===== src/rtl/counter_access_ctrl_if.sv =====
// counter_access_ctrl_if: CPU-side byte bus of one 8254 counter channel.
// master = CPU (drives strobes/address/data), slave = channel front end.
interface counter_access_ctrl_if;
  logic       cs;
  logic       wr;
  logic       rd;
  logic [1:0] a;
  logic [7:0] din;
  logic [7:0] dout;

  modport master (
    output cs,
    output wr,
    output rd,
    output a,
    output din,
    input  dout
  );

  modport slave (
    input  cs,
    input  wr,
    input  rd,
    input  a,
    input  din,
    output dout
  );
endinterface


===== src/rtl/counter_access_ctrl.sv =====
// counter_access_ctrl: per-channel 8254 CPU bus front end.
// Decodes control words, count writes/reads and latch commands.
// Ports: clk; rst (sync, active high);
//   bus: cs/wr/rd/a/din in, dout out (registered read data);
//   count_in: live count from the counter;
//   count_out/count_load: initial count and its one-cycle load strobe;
//   mode/bcd: programmed control-word fields.
module counter_access_ctrl #(
  parameter int unsigned COUNTER_ID = 0
) (
  input  logic                 clk,
  input  logic                 rst,
  counter_access_ctrl_if.slave bus,
  input  logic [15:0]          count_in,
  output logic [15:0]          count_out,
  output logic                 count_load,
  output logic [2:0]           mode,
  output logic                 bcd
);

  typedef enum logic {
    PH_LSB = 1'b0,
    PH_MSB = 1'b1
  } phase_e;

  localparam logic [1:0] ID       = 2'(COUNTER_ID);
  localparam logic [1:0] A_CTRL   = 2'd3;
  localparam logic [1:0] RW_LATCH = 2'b00;
  localparam logic [1:0] RW_LSB   = 2'b01;
  localparam logic [1:0] RW_MSB   = 2'b10;
  localparam logic [1:0] RW_BOTH  = 2'b11;

  logic [7:0]  dout_q, dout_d;
  logic [15:0] cout_q, cout_d;
  logic        load_q, load_d;
  logic [2:0]  mode_q, mode_d;
  logic        bcd_q, bcd_d;
  logic [1:0]  rw_q, rw_d;
  phase_e      wph_q, wph_d;
  phase_e      rph_q, rph_d;
  logic        lat_q, lat_d;
  logic [15:0] ol_q, ol_d;
  logic [7:0]  lsb_q, lsb_d;

  logic [1:0]  cw_sc;
  logic [1:0]  cw_rw;
  logic [2:0]  cw_m;
  logic        cw_bcd;
  logic        wr_en;
  logic        rd_en;
  logic        cw_hit;
  logic        dw_hit;
  logic        dr_hit;
  logic [15:0] src;

  assign cw_sc  = bus.din[7:6];
  assign cw_rw  = bus.din[5:4];
  assign cw_m   = bus.din[3:1];
  assign cw_bcd = bus.din[0];

  // A write strobe always wins; a concurrent read is dropped.
  assign wr_en = bus.cs & bus.wr;
  assign rd_en = bus.cs & bus.rd & ~bus.wr;

  // SC==3 (read-back) can never equal a channel id 0..2.
  assign cw_hit = wr_en & (bus.a == A_CTRL) & (cw_sc == ID);
  assign dw_hit = wr_en & (bus.a == ID);
  assign dr_hit = rd_en & (bus.a == ID);

  assign src = lat_q ? ol_q : count_in;

  always_comb begin
    dout_d = dout_q;
    cout_d = cout_q;
    load_d = 1'b0;
    mode_d = mode_q;
    bcd_d  = bcd_q;
    rw_d   = rw_q;
    wph_d  = wph_q;
    rph_d  = rph_q;
    lat_d  = lat_q;
    ol_d   = ol_q;
    lsb_d  = lsb_q;
    unique case (1'b1)
      cw_hit: begin
        if (cw_rw == RW_LATCH) begin
          // A pending latch is kept until it is read out.
          if (!lat_q) begin
            ol_d  = count_in;
            lat_d = 1'b1;
          end
        end else begin
          mode_d = cw_m;
          bcd_d  = cw_bcd;
          rw_d   = cw_rw;
          wph_d  = PH_LSB;
          rph_d  = PH_LSB;
          lat_d  = 1'b0;
        end
      end
      dw_hit: begin
        case (rw_q)
          RW_LSB: begin
            cout_d = {8'h00, bus.din};
            load_d = 1'b1;
          end
          RW_MSB: begin
            cout_d = {bus.din, 8'h00};
            load_d = 1'b1;
          end
          RW_BOTH: begin
            if (wph_q == PH_LSB) begin
              lsb_d = bus.din;
              wph_d = PH_MSB;
            end else begin
              cout_d = {bus.din, lsb_q};
              wph_d  = PH_LSB;
              load_d = 1'b1;
            end
          end
          default: ;
        endcase
      end
      dr_hit: begin
        case (rw_q)
          RW_LSB: begin
            dout_d = src[7:0];
            lat_d  = 1'b0;
          end
          RW_MSB: begin
            dout_d = src[15:8];
            lat_d  = 1'b0;
          end
          RW_BOTH: begin
            if (rph_q == PH_LSB) begin
              dout_d = src[7:0];
              rph_d  = PH_MSB;
            end else begin
              dout_d = src[15:8];
              rph_d  = PH_LSB;
              lat_d  = 1'b0;
            end
          end
          default: ;
        endcase
      end
      default: ;
    endcase
  end

  always_ff @(posedge clk) begin
    if (rst) begin
      dout_q <= 8'h00;
      cout_q <= 16'h0000;
      load_q <= 1'b0;
      mode_q <= 3'b000;
      bcd_q  <= 1'b0;
      rw_q   <= RW_BOTH;
      wph_q  <= PH_LSB;
      rph_q  <= PH_LSB;
      lat_q  <= 1'b0;
      ol_q   <= 16'h0000;
      lsb_q  <= 8'h00;
    end else begin
      dout_q <= dout_d;
      cout_q <= cout_d;
      load_q <= load_d;
      mode_q <= mode_d;
      bcd_q  <= bcd_d;
      rw_q   <= rw_d;
      wph_q  <= wph_d;
      rph_q  <= rph_d;
      lat_q  <= lat_d;
      ol_q   <= ol_d;
      lsb_q  <= lsb_d;
    end
  end

  assign bus.dout   = dout_q;
  assign count_out  = cout_q;
  assign count_load = load_q;
  assign mode       = mode_q;
  assign bcd        = bcd_q;

endmodule


===== src/flat_wrapper.sv =====
// flat-port wrapper written by rule: the top's interface ports become plain ports
module counter_access_ctrl_flat 
#(
  parameter int unsigned COUNTER_ID = 0
)
  (clk, rst, count_in, count_out, count_load, mode, bcd, bus_cs, bus_wr, bus_rd, bus_a, bus_din, bus_dout);
  counter_access_ctrl_if bus_i ();
  input  logic clk;
  input  logic rst;
  input  logic [15:0] count_in;
  output logic [15:0] count_out;
  output logic count_load;
  output logic [2:0] mode;
  output logic bcd;
  input wire logic [$bits(bus_i.cs)-1:0] bus_cs;
  input wire logic [$bits(bus_i.wr)-1:0] bus_wr;
  input wire logic [$bits(bus_i.rd)-1:0] bus_rd;
  input wire logic [$bits(bus_i.a)-1:0] bus_a;
  input wire logic [$bits(bus_i.din)-1:0] bus_din;
  output wire logic [$bits(bus_i.dout)-1:0] bus_dout;
  assign bus_i.cs = bus_cs;
  assign bus_i.wr = bus_wr;
  assign bus_i.rd = bus_rd;
  assign bus_i.a = bus_a;
  assign bus_i.din = bus_din;
  assign bus_dout = bus_i.dout;
  counter_access_ctrl #(.COUNTER_ID(COUNTER_ID)) u_core (.clk(clk), .rst(rst), .bus(bus_i), .count_in(count_in), .count_out(count_out), .count_load(count_load), .mode(mode), .bcd(bcd));
endmodule

===== config.mk =====
export PLATFORM = asap7
export DESIGN_NAME = counter_access_ctrl_flat
export DESIGN_NICKNAME = d
export VERILOG_FILES = /design/src/rtl/counter_access_ctrl_if.sv /design/src/rtl/counter_access_ctrl.sv /design/src/flat_wrapper.sv
export SDC_FILE = /design/constraint.sdc
export NUM_CORES = 1
export LEC_CHECK = 0
export BUFFER_PORTS_ARGS = -buffer_cell BUFx2_ASAP7_75t_R
export CORE_ASPECT_RATIO = 1.4
export CORE_MARGIN = 1
export CORE_UTILIZATION = 35
export CORNER = BC
export DETAILED_ROUTE_END_ITERATION = 7
export PLACE_DENSITY = 0.55
export SYNTH_ARGS = -nofsm -noshare
export SYNTH_HDL_FRONTEND = slang
export SYNTH_SLANG_ARGS = --single-unit

===== constraint.sdc =====
# times in ps, capacitances in fF
create_clock -name clk -period 250 [get_ports clk]
set_input_delay 12.5 -clock clk [delete_from_list [all_inputs] [get_ports clk]]
set_output_delay 12.5 -clock clk [all_outputs]
set_load 3 [all_outputs]

==> results of run 1 <==
## cells in the mapped netlist (all sizes together)
cell type   n  share of area [%]
AND2       19                3.6
AND3       20                3.8
AND4       19                4.2
AND5        1               0.25
AO21       25                4.7
AO211       2                1.0
AO221       2               0.63
AOI21       2               0.51
AOI211     17                6.4
BUF        28                5.6
DFFHQN     58                 37
INV        35                3.3
NAND2      29                5.6
NAND3       1               0.35
NOR2       20                3.8
OA21       32                7.1
OA211      30                7.6
OA31        8                3.8
OR2         2               0.38
OR3         2               0.38
OR4         1               0.22
## power groups by stage
stage | Sequential (W) | Combinational, W | Clock [W]
floorplan | 0.000370 | 0.0000488 | 0
global placement | 0.000371 | 0.0000676 | 0
detailed placement | 0.000371 | 0.0000675 | 0
CTS | 0.000358 | 0.0000790 | 0.000277
global route | 0.000358 | 0.0000831 | 0.000288
finish | 0.000358 | 0.0000792 | 0.000273
## layout make-up
cell class / count / area (um2)
clock buffer: 12 / 1.34
timing repair buffer: 103 / 7.63
tap: 100 / 2.92
inverter: 35 / 1.53
sequential: 58 / 16.9
multi-input combinational: 232 / 25.1
clock inverter: 4 / 0.292
fill: 706 / 74.8
## path summary, 6_finish.rpt
kind                         endpoint  cells after the start           startpoint  slack [ps]
setup / recovery      u_core.lsb_q[2]                      4       u_core.rw_q[0]          43
hold / removal        u_core.ol_q[14]                      4         count_in[14]           2
setup reg to reg      u_core.lsb_q[2]                      4       u_core.rw_q[0]          43
hold reg to reg   u_core.count_out[1]                      1  u_core.count_out[1]          40
## kinds of logic (layout without fill, tap and decap cells)
family | Yosys count | count (layout) | share of synthesized area, %
simple gates | 114 | 114 | 22.6
buf+inv | 63 | 154 | 8.91
flops | 58 | 58 | 36.7
compound gates | 118 | 118 | 31.8
## flip-flops by register name (all words and copies together), names as in the netlist
register	cells
u_core.lat_q	1
u_core.wph_q	1
u_core.count_load	1
u_core.mode	3
u_core.rph_q	1
u_core.ol_q	16
u_core.bus.dout	8
u_core.count_out	16
u_core.rw_q	2
u_core.bcd	1
u_core.lsb_q	8
## through the flow
stage	utilization, %	total power [W]	instance area (um2)	instances
floorplan	-	0.000419	46.1	353
global placement	39.4	0.000438	51.5	492
detailed placement	39.4	0.000438	51.5	492
CTS	42.6	0.000714	55.6	542
global route	42.7	0.000729	55.7	544
finish	42.7	0.000711	55.7	544
## per-layer routing
metal	wire [um]	part of all wire, %	GRT usage (%)	vias to the layer above
M7	0	0	0	-
M6	0	0	0	0
M3	520	51	14.7	169
M4	78	7.6	1.96	36
M2	385	38	14.7	1823
M1	-	-	-	1416
M5	35	3.4	2.94	0
## critical path, delay by kind of cell, from the launching register on
family / cells / cell delay (ps)
and+or+nand+nor: 3 / 120
DFF: 1 / 54
AOI/OAI and AO/OA: 1 / 22
==> out/metrics.csv, run 1 <==
metric,value,unit
Leakage Power,36.1,nW
via count,3444,
crit start category,flop,
CTS Buf Count,9,
hold crit path type,primary input to flop,
Ys Warns,1,
global-route wire length before repair,1.63,mm
grt ovf,0,
die area,182,um2
ant diodes,0,
Sw Share,25.3,%
Die W,11.7,um
DP Worst Slack,43.0,ps
clock sink total,58,
Synth Net Count,384,
CP endpoint kind,flop,
Clock Pin Slew Worst Setup and Hold Paths,16,ps
#FFs+latches synth,58,
minimum clock period,207,ps
register share of total power,50.4,%
# Post-CTS Setup Buffers,0,
post-synth cell types,26,
max cap viols,0,
Peak VDD IR,4.60,mV
final setup fails,0,
highest clock rate,4840,MHz
status,finished clean,
worst setup margin,43.4,ps
Skew-Pair Late Insertion Delay,46,ps
vias in the first global route,3339,
WL/cell,1.88,um
cells along the critical path,"OR2x2, OR4x1, NAND2x1, OA211x2",
Pwr Density,12800,nW/um2
P_sw,0.000180,W
H-Tree Depth,3,
Mapped Cells,353,
Post-CTS Resized,0,
"Req. time, crit path",287,ps
Worst Skew,2.47,ps
RSZ-0062 raised after global routing,false,
Post-CTS Hold Buffers,34,
Hold WS,1.74,ps
CP max FO,17,
Worst Tran Pin Value,116,ps
detailed placement HPWL,709,um
Via-to-Cell Ratio,6.33,
Die Y,15.6,um
core area,130,um2
"slowest stage delay, CP",68,ps
drt pass-1 iters,4,
row cnt,50,
Final Max Tran Viols,0,
Initial DRC Count,84,
"Cell Area, Synth",46.1,um2
"Avg Cell Area, Syn",0.131,um2
Root Driver,BUFx4,
internal power,0.000531,W
Final Cycle Share,82.6,%
layout cell share with drive strength beyond 1,48.2,%
"most common cell after layout, fill and taps aside",BUFx2,
Fin. Hold Viols,0,
total track usage,7.06,%
Worst EP arrival,244,ps
Slew Limit Headroom,63.6,%
most frequent cells in the layout,"BUFx2, DFFHQNx1, INVx1, OA21x2, OA211x2",
CTS tree,built,
post-route ant nets,0,
setup TNS,0,ps
Initial Util,35.4,%
io pins,60,
Total Routed Length,1.02,mm
buffers added on ports,59,
register area share after synthesis,36.7,%
largest net degree at the start of global routing,47,
critical path's slowest cell,OR4x1,
clock power share,38.5,%
DR DRC count,0,
area grow syn2layout,20.8,%
Setup CP Type,flop to flop,
Comb pwr share,11.1,%
Final nets,470,
Max clock buf depth,2,
routability congestion estimate,0.559,
No activity file was read; power rests on OpenSTA's default activity.
==> run 2, diff against run 1 <==
==> constraint.sdc (replaced) <==
# times in ps, capacitances in fF
create_clock -name clk -period 220 [get_ports clk]
set_input_delay 11 -clock clk [delete_from_list [all_inputs] [get_ports clk]]
set_output_delay 11 -clock clk [all_outputs]
set_load 3 [all_outputs]
==> out/metrics.csv, run 2 (synthesis results as in run 1) <==
metric,value,unit
status,finished clean,
vias in the first global route,3333,
minimum clock period,186,ps
Via-to-Cell Ratio,6.24,
Power Total,0.000830,W
io pins,60,
Peak VDD IR,3.86,mV
routability congestion estimate,0.562,
Die W,11.7,um
RSZ-0062 raised after global routing,false,
via count,3433,
Fin. Hold Viols,0,
die area,182,um2
highest clock rate,5370,MHz
largest net degree at the start of global routing,43,
Die Y,15.6,um
DP Worst Slack,30.8,ps
grt ovf,0,
Pwr Density,14700,nW/um2
core area,130,um2
Slew Limit Headroom,69.1,%
Skew-Pair Late Insertion Delay,46,ps
Initial DRC Count,93,
layout filler cell count,685,
worst reg2reg endpoint,u_core.count_out[4],
buffers added on ports,59,
final setup fails,0,
Worst Skew,3.06,ps
most frequent cells in the layout,"BUFx2, DFFHQNx1, INVx1, OA21x2, OA211x2",
hold crit path type,primary input to flop,
Final nets,478,
WL/cell,1.84,um
CTS Buf Count,9,
max cap viols,0,
clock sink total,58,
post-route ant nets,0,
CP max FO,18,
Non-Filler Instances,550,
area grow syn2layout,22.4,%
ant diodes,0,
Worst Tran Pin Value,98.9,ps
global-route wire length before repair,1.62,mm
Root Driver,BUFx4,
CP endpoint kind,flop,
"Req. time, crit path",262,ps
Max clock buf depth,2,
H-Tree Depth,3,
layout cell share with drive strength beyond 1,48.9,%
worst setup margin,33.9,ps
reg-to-reg setup timing slack,34,ps
Total Routed Length,1.01,mm
crit start category,flop,
Clock Pin Slew Worst Setup and Hold Paths,15,ps
worst r2r src,u_core.rw_q[0],
row cnt,50,
DR DRC count,0,
Initial Util,35.4,%
detailed placement HPWL,718,um
"most common cell after layout, fill and taps aside",BUFx2,
drt pass-1 iters,4,
"Core Util, Final",43.3,%
Post-CTS Resized,0,
total track usage,7.07,%
Post-Place Cells,494,
Setup CP Type,flop to flop,
Leakage Power,36.8,nW
Final Max Tran Viols,0,
Reg2Reg Depth,4,
critical path startpoint,u_core.rw_q[0],
setup TNS,0,ps
Worst setup endpoint,u_core.count_out[4],
Final Cycle Share,84.6,%
CTS tree,built,
Worst EP arrival,228,ps
[run 2: per-layer routing]
metal	up-vias	global-route usage (%)	wire [um]
M7	-	0	0
M6	0	0	0
M5	0	2.27	29
M4	33	2.62	73
M3	141	14.7	519
M2	1829	14.8	391
M1	1430	-	-
[run 2: what timing repair did]
item,4_1_cts,5_1_grt
setup buffers,0,0
hold buffers,38,4
endpoints found under the hold margin,37,4
[run 2: layout make-up]
cell class	instances	area [um2]	share of cell area, %
repair buffers	111	8.30	14.7
well taps	100	2.92	5.17
clock inverters	1	0.0729	0.129
multi-input cells	232	25.1	44.5
flip-flops and latches	58	16.9	30.0
inverters	35	1.53	2.71
clock buffers	13	1.62	2.87
[run 2: worst min-delay path by stage]
stage / startpoint / endpoint / slack, ps / cells past startpoint
finish: bus_din[1] / u_core.lsb_q[1] / 2 / 3
global placement: count_in[7] / u_core.ol_q[7] / 36 / 3
global route: bus_din[3] / u_core.mode[2] / 0.3 / 3
CTS: count_in[12] / u_core.ol_q[12] / 0.03 / 4
floorplan: bus_din[0] / u_core.bcd / 22 / 1
detailed placement: count_in[10] / u_core.ol_q[10] / 36 / 3
[run 2: worst max-delay path, cell delays in order (launching register included)]
cell and delay (ps):
DFFHQNx1 51, OR2x2 32, OA211x2 46, NAND2x2 29, AOI211x1 21
[run 2: power by group]
part	internal [W]	switching, W	total (W)
Sequential	0.000404	0.00000311	0.000407
Clock	0.000182	0.000147	0.000329
Combinational	0.0000481	0.0000451	0.0000932
Total	0.000634	0.000195	0.000830
[run 2: stage by stage]
stage               hold slack [ps]  cell area [um2]
floorplan                      22.1             46.1
global placement               36.2             51.7
detailed placement             36.5             51.7
CTS                          0.0275             56.2
global route                  0.320             56.5
finish                         2.42             56.5
==> run 3, diff against run 2 <==
--- a/config.mk
+++ b/config.mk
@@ -5,6 +5,7 @@
 export SDC_FILE = /design/constraint.sdc
 export NUM_CORES = 1
 export LEC_CHECK = 0
+export ABC_AREA = 1
 export BUFFER_PORTS_ARGS = -buffer_cell BUFx2_ASAP7_75t_R
 export CORE_ASPECT_RATIO = 1.4
 export CORE_MARGIN = 1
==> constraint.sdc (replaced) <==
# times in ps, capacitances in fF
create_clock -name clk -period 194 [get_ports clk]
set_input_delay 9.7 -clock clk [delete_from_list [all_inputs] [get_ports clk]]
set_output_delay 9.7 -clock clk [all_outputs]
set_load 3 [all_outputs]
==> out/metrics.csv, run 3 <==
metric,value,unit
Reg2Reg Depth,7,
setup TNS,0,ps
post-route ant nets,0,
Die Y,15.4,um
Total Routed Length,861,um
Post-Place Cells,493,
detailed placement HPWL,666,um
Setup CP Type,flop to flop,
#FFs+latches synth,58,
area grow syn2layout,22.6,%
Initial Util,35.6,%
Via-to-Cell Ratio,5.57,
minimum clock period,178,ps
Post-CTS Resized,0,
cells along the critical path,"NOR2x2, INVx5, OAI21x1, OR2x2, BUFx6f, OAI21x1, AOI21x1",
Clock Pin Slew Worst Setup and Hold Paths,17,ps
Most used DFF post-synth,DFFHQNx1,
DP Worst Slack,15.9,ps
CTS tree,built,
Max clock buf depth,2,
highest clock rate,5630,MHz
worst hold path depth,5,
"slowest stage delay, CP",50,ps
"Req. time, crit path",231,ps
final setup fails,0,
Final Max Tran Viols,0,
Synth area leader,DFFHQNx1,
reg-to-reg setup timing slack,16,ps
grt ovf,0,
Leakage Power,32.8,nW
Pwr Density,19800,nW/um2
"Cell Area, Synth",44.7,um2
CP top delay family,flip-flops,
worst reg2reg endpoint,u_core.count_out[4],
via count,2975,
CP max FO,12,
WL/cell,1.61,um
worst setup margin,16.5,ps
Initial DRC Count,59,
RSZ-0062 raised after global routing,false,
routability congestion estimate,0.528,
Final Cycle Share,91.5,%
CP bufs+invs,2,
hold wc startpoint,count_in[11],
layout cell share with drive strength beyond 1,34.4,%
most frequent cells in the layout,"BUFx2, DFFHQNx1, INVx1, AOI21x1, OAI21x1",
drt pass-1 iters,2,
Root Driver,BUFx4,
top-count cell post-synth,DFFHQNx1,
total track usage,6.24,%
Non-Filler Instances,534,
crit start category,flop,
H-Tree Depth,3,
"Avg Cell Area, Syn",0.130,um2
Ys Warns,1,
clock sink total,58,
die area,178,um2
row cnt,49,
max cap viols,0,
Post-synth ARST share,0,%
Mapped Cells,345,
"top cells by count, synth","DFFHQNx1, INVx1, AOI21x1",
Worst Tran Pin Value,91.5,ps
Peak VDD IR,5.75,mV
core area,126,um2
Synth top area share,37.8,%
CP endpoint kind,flop,
critical path's slowest cell,DFFHQNx1,
WHS Endpoint,u_core.ol_q[11],
CP dominant cell by count,OAI21x1,
Worst EP arrival,215,ps
Skew-Pair Late Insertion Delay,45,ps
CTS Buf Count,9,
status,finished clean,
synth top area cells,"DFFHQNx1, AOI21x1, OAI21x1",
"Core Util, Final",43.6,%
buffers added on ports,59,
Post-DP Area,50.6,um2
Fin. Hold Viols,0,
Slew Limit Headroom,71.4,%
largest net degree at the start of global routing,25,
io pins,60,
global-route wire length before repair,1.41,mm
Die W,11.6,um
DR DRC count,0,
post-synth cell types,28,
hold crit path type,primary input to flop,
Worst Skew,2.11,ps
"most common cell after layout, fill and taps aside",BUFx2,
register area share after synthesis,37.8,%
vias in the first global route,3022,
ant diodes,0,
post-route cell area,54.8,um2
worst r2r src,u_core.rw_q[1],
Final nets,462,
Synth Net Count,376,
[run 3: area by class of cell]
| class | count | area (um2) |
|---|---|---|
| clock buffers | 15 | 2.36 |
| clock inverters | 1 | 0.0729 |
| fillers | 680 | 70.9 |
| inverters | 52 | 2.39 |
| multi-input cells | 212 | 22.7 |
| flip-flops and latches | 58 | 16.9 |
| well taps | 98 | 2.86 |
| repair buffers | 98 | 7.52 |
[run 3: worst register-to-register path, stage delays in order (launching register included)]
cell      delay, ps
DFFHQNx1         50
NOR2x2           16
INVx5            10
OAI21x1          12
OR2x2            30
BUFx6f           28
OAI21x1          12
AOI21x1          12
[run 3: kinds of logic after synthesis]
family | Yosys count | synth area share (%)
AND/OR/NAND/NOR | 79 | 17.5
buffers and inverters | 75 | 11.4
flip-flops | 58 | 37.8
AO/OA/AOI/OAI | 133 | 33.2
[run 3: power breakdown]
| part | total [W] | leakage, nW | switching (W) | internal, W |
|---|---|---|---|---|
| clock | 0.000502 | 2.15 | 0.000176 | 0.000326 |
| combinational | 0.000122 | 21.1 | 0.0000687 | 0.0000531 |
| sequential | 0.000463 | 9.48 | 0.00000460 | 0.000458 |
[run 3: routing by layer]
layer / global-route usage (%) / vias to the layer above / wire length [um]
M6: 0 / 0 / 0
M2: 11.9 / 1547 / 314
M5: 2.37 / 0 / 40
M3: 13.7 / 97 / 457
M4: 2.24 / 41 / 48
M1: - / 1290 / -
M7: 0 / - / 0
[run 3: worst max-delay path by stage]
stage,depth (start not counted),startpoint,end
final,7,u_core.rw_q[1],u_core.count_out[4]
after global placement,7,u_core.rw_q[1],u_core.count_out[4]
after global routing,7,u_core.rw_q[1],u_core.count_out[6]
after floorplan,9,u_core.rw_q[1],u_core.count_out[0]
after CTS,7,u_core.rw_q[1],u_core.count_out[4]
after detailed placement,7,u_core.rw_q[1],u_core.count_out[4]
[run 3: metrics by stage]
step	total power (W)	hold slack, ps
after floorplan	0.000561	12.8
after global placement	0.000590	31.1
after detailed placement	0.000591	31.3
after CTS	0.00109	0.702
after global routing	0.00111	1.23
final	0.00109	1.50
[run 3: repair_timing]
| item | CTS | global route |
|---|---|---|
| hold buffers | 25 | 0 |
| hold endpoints to repair | 33 | 0 |
| setup buffers | 0 | 0 |
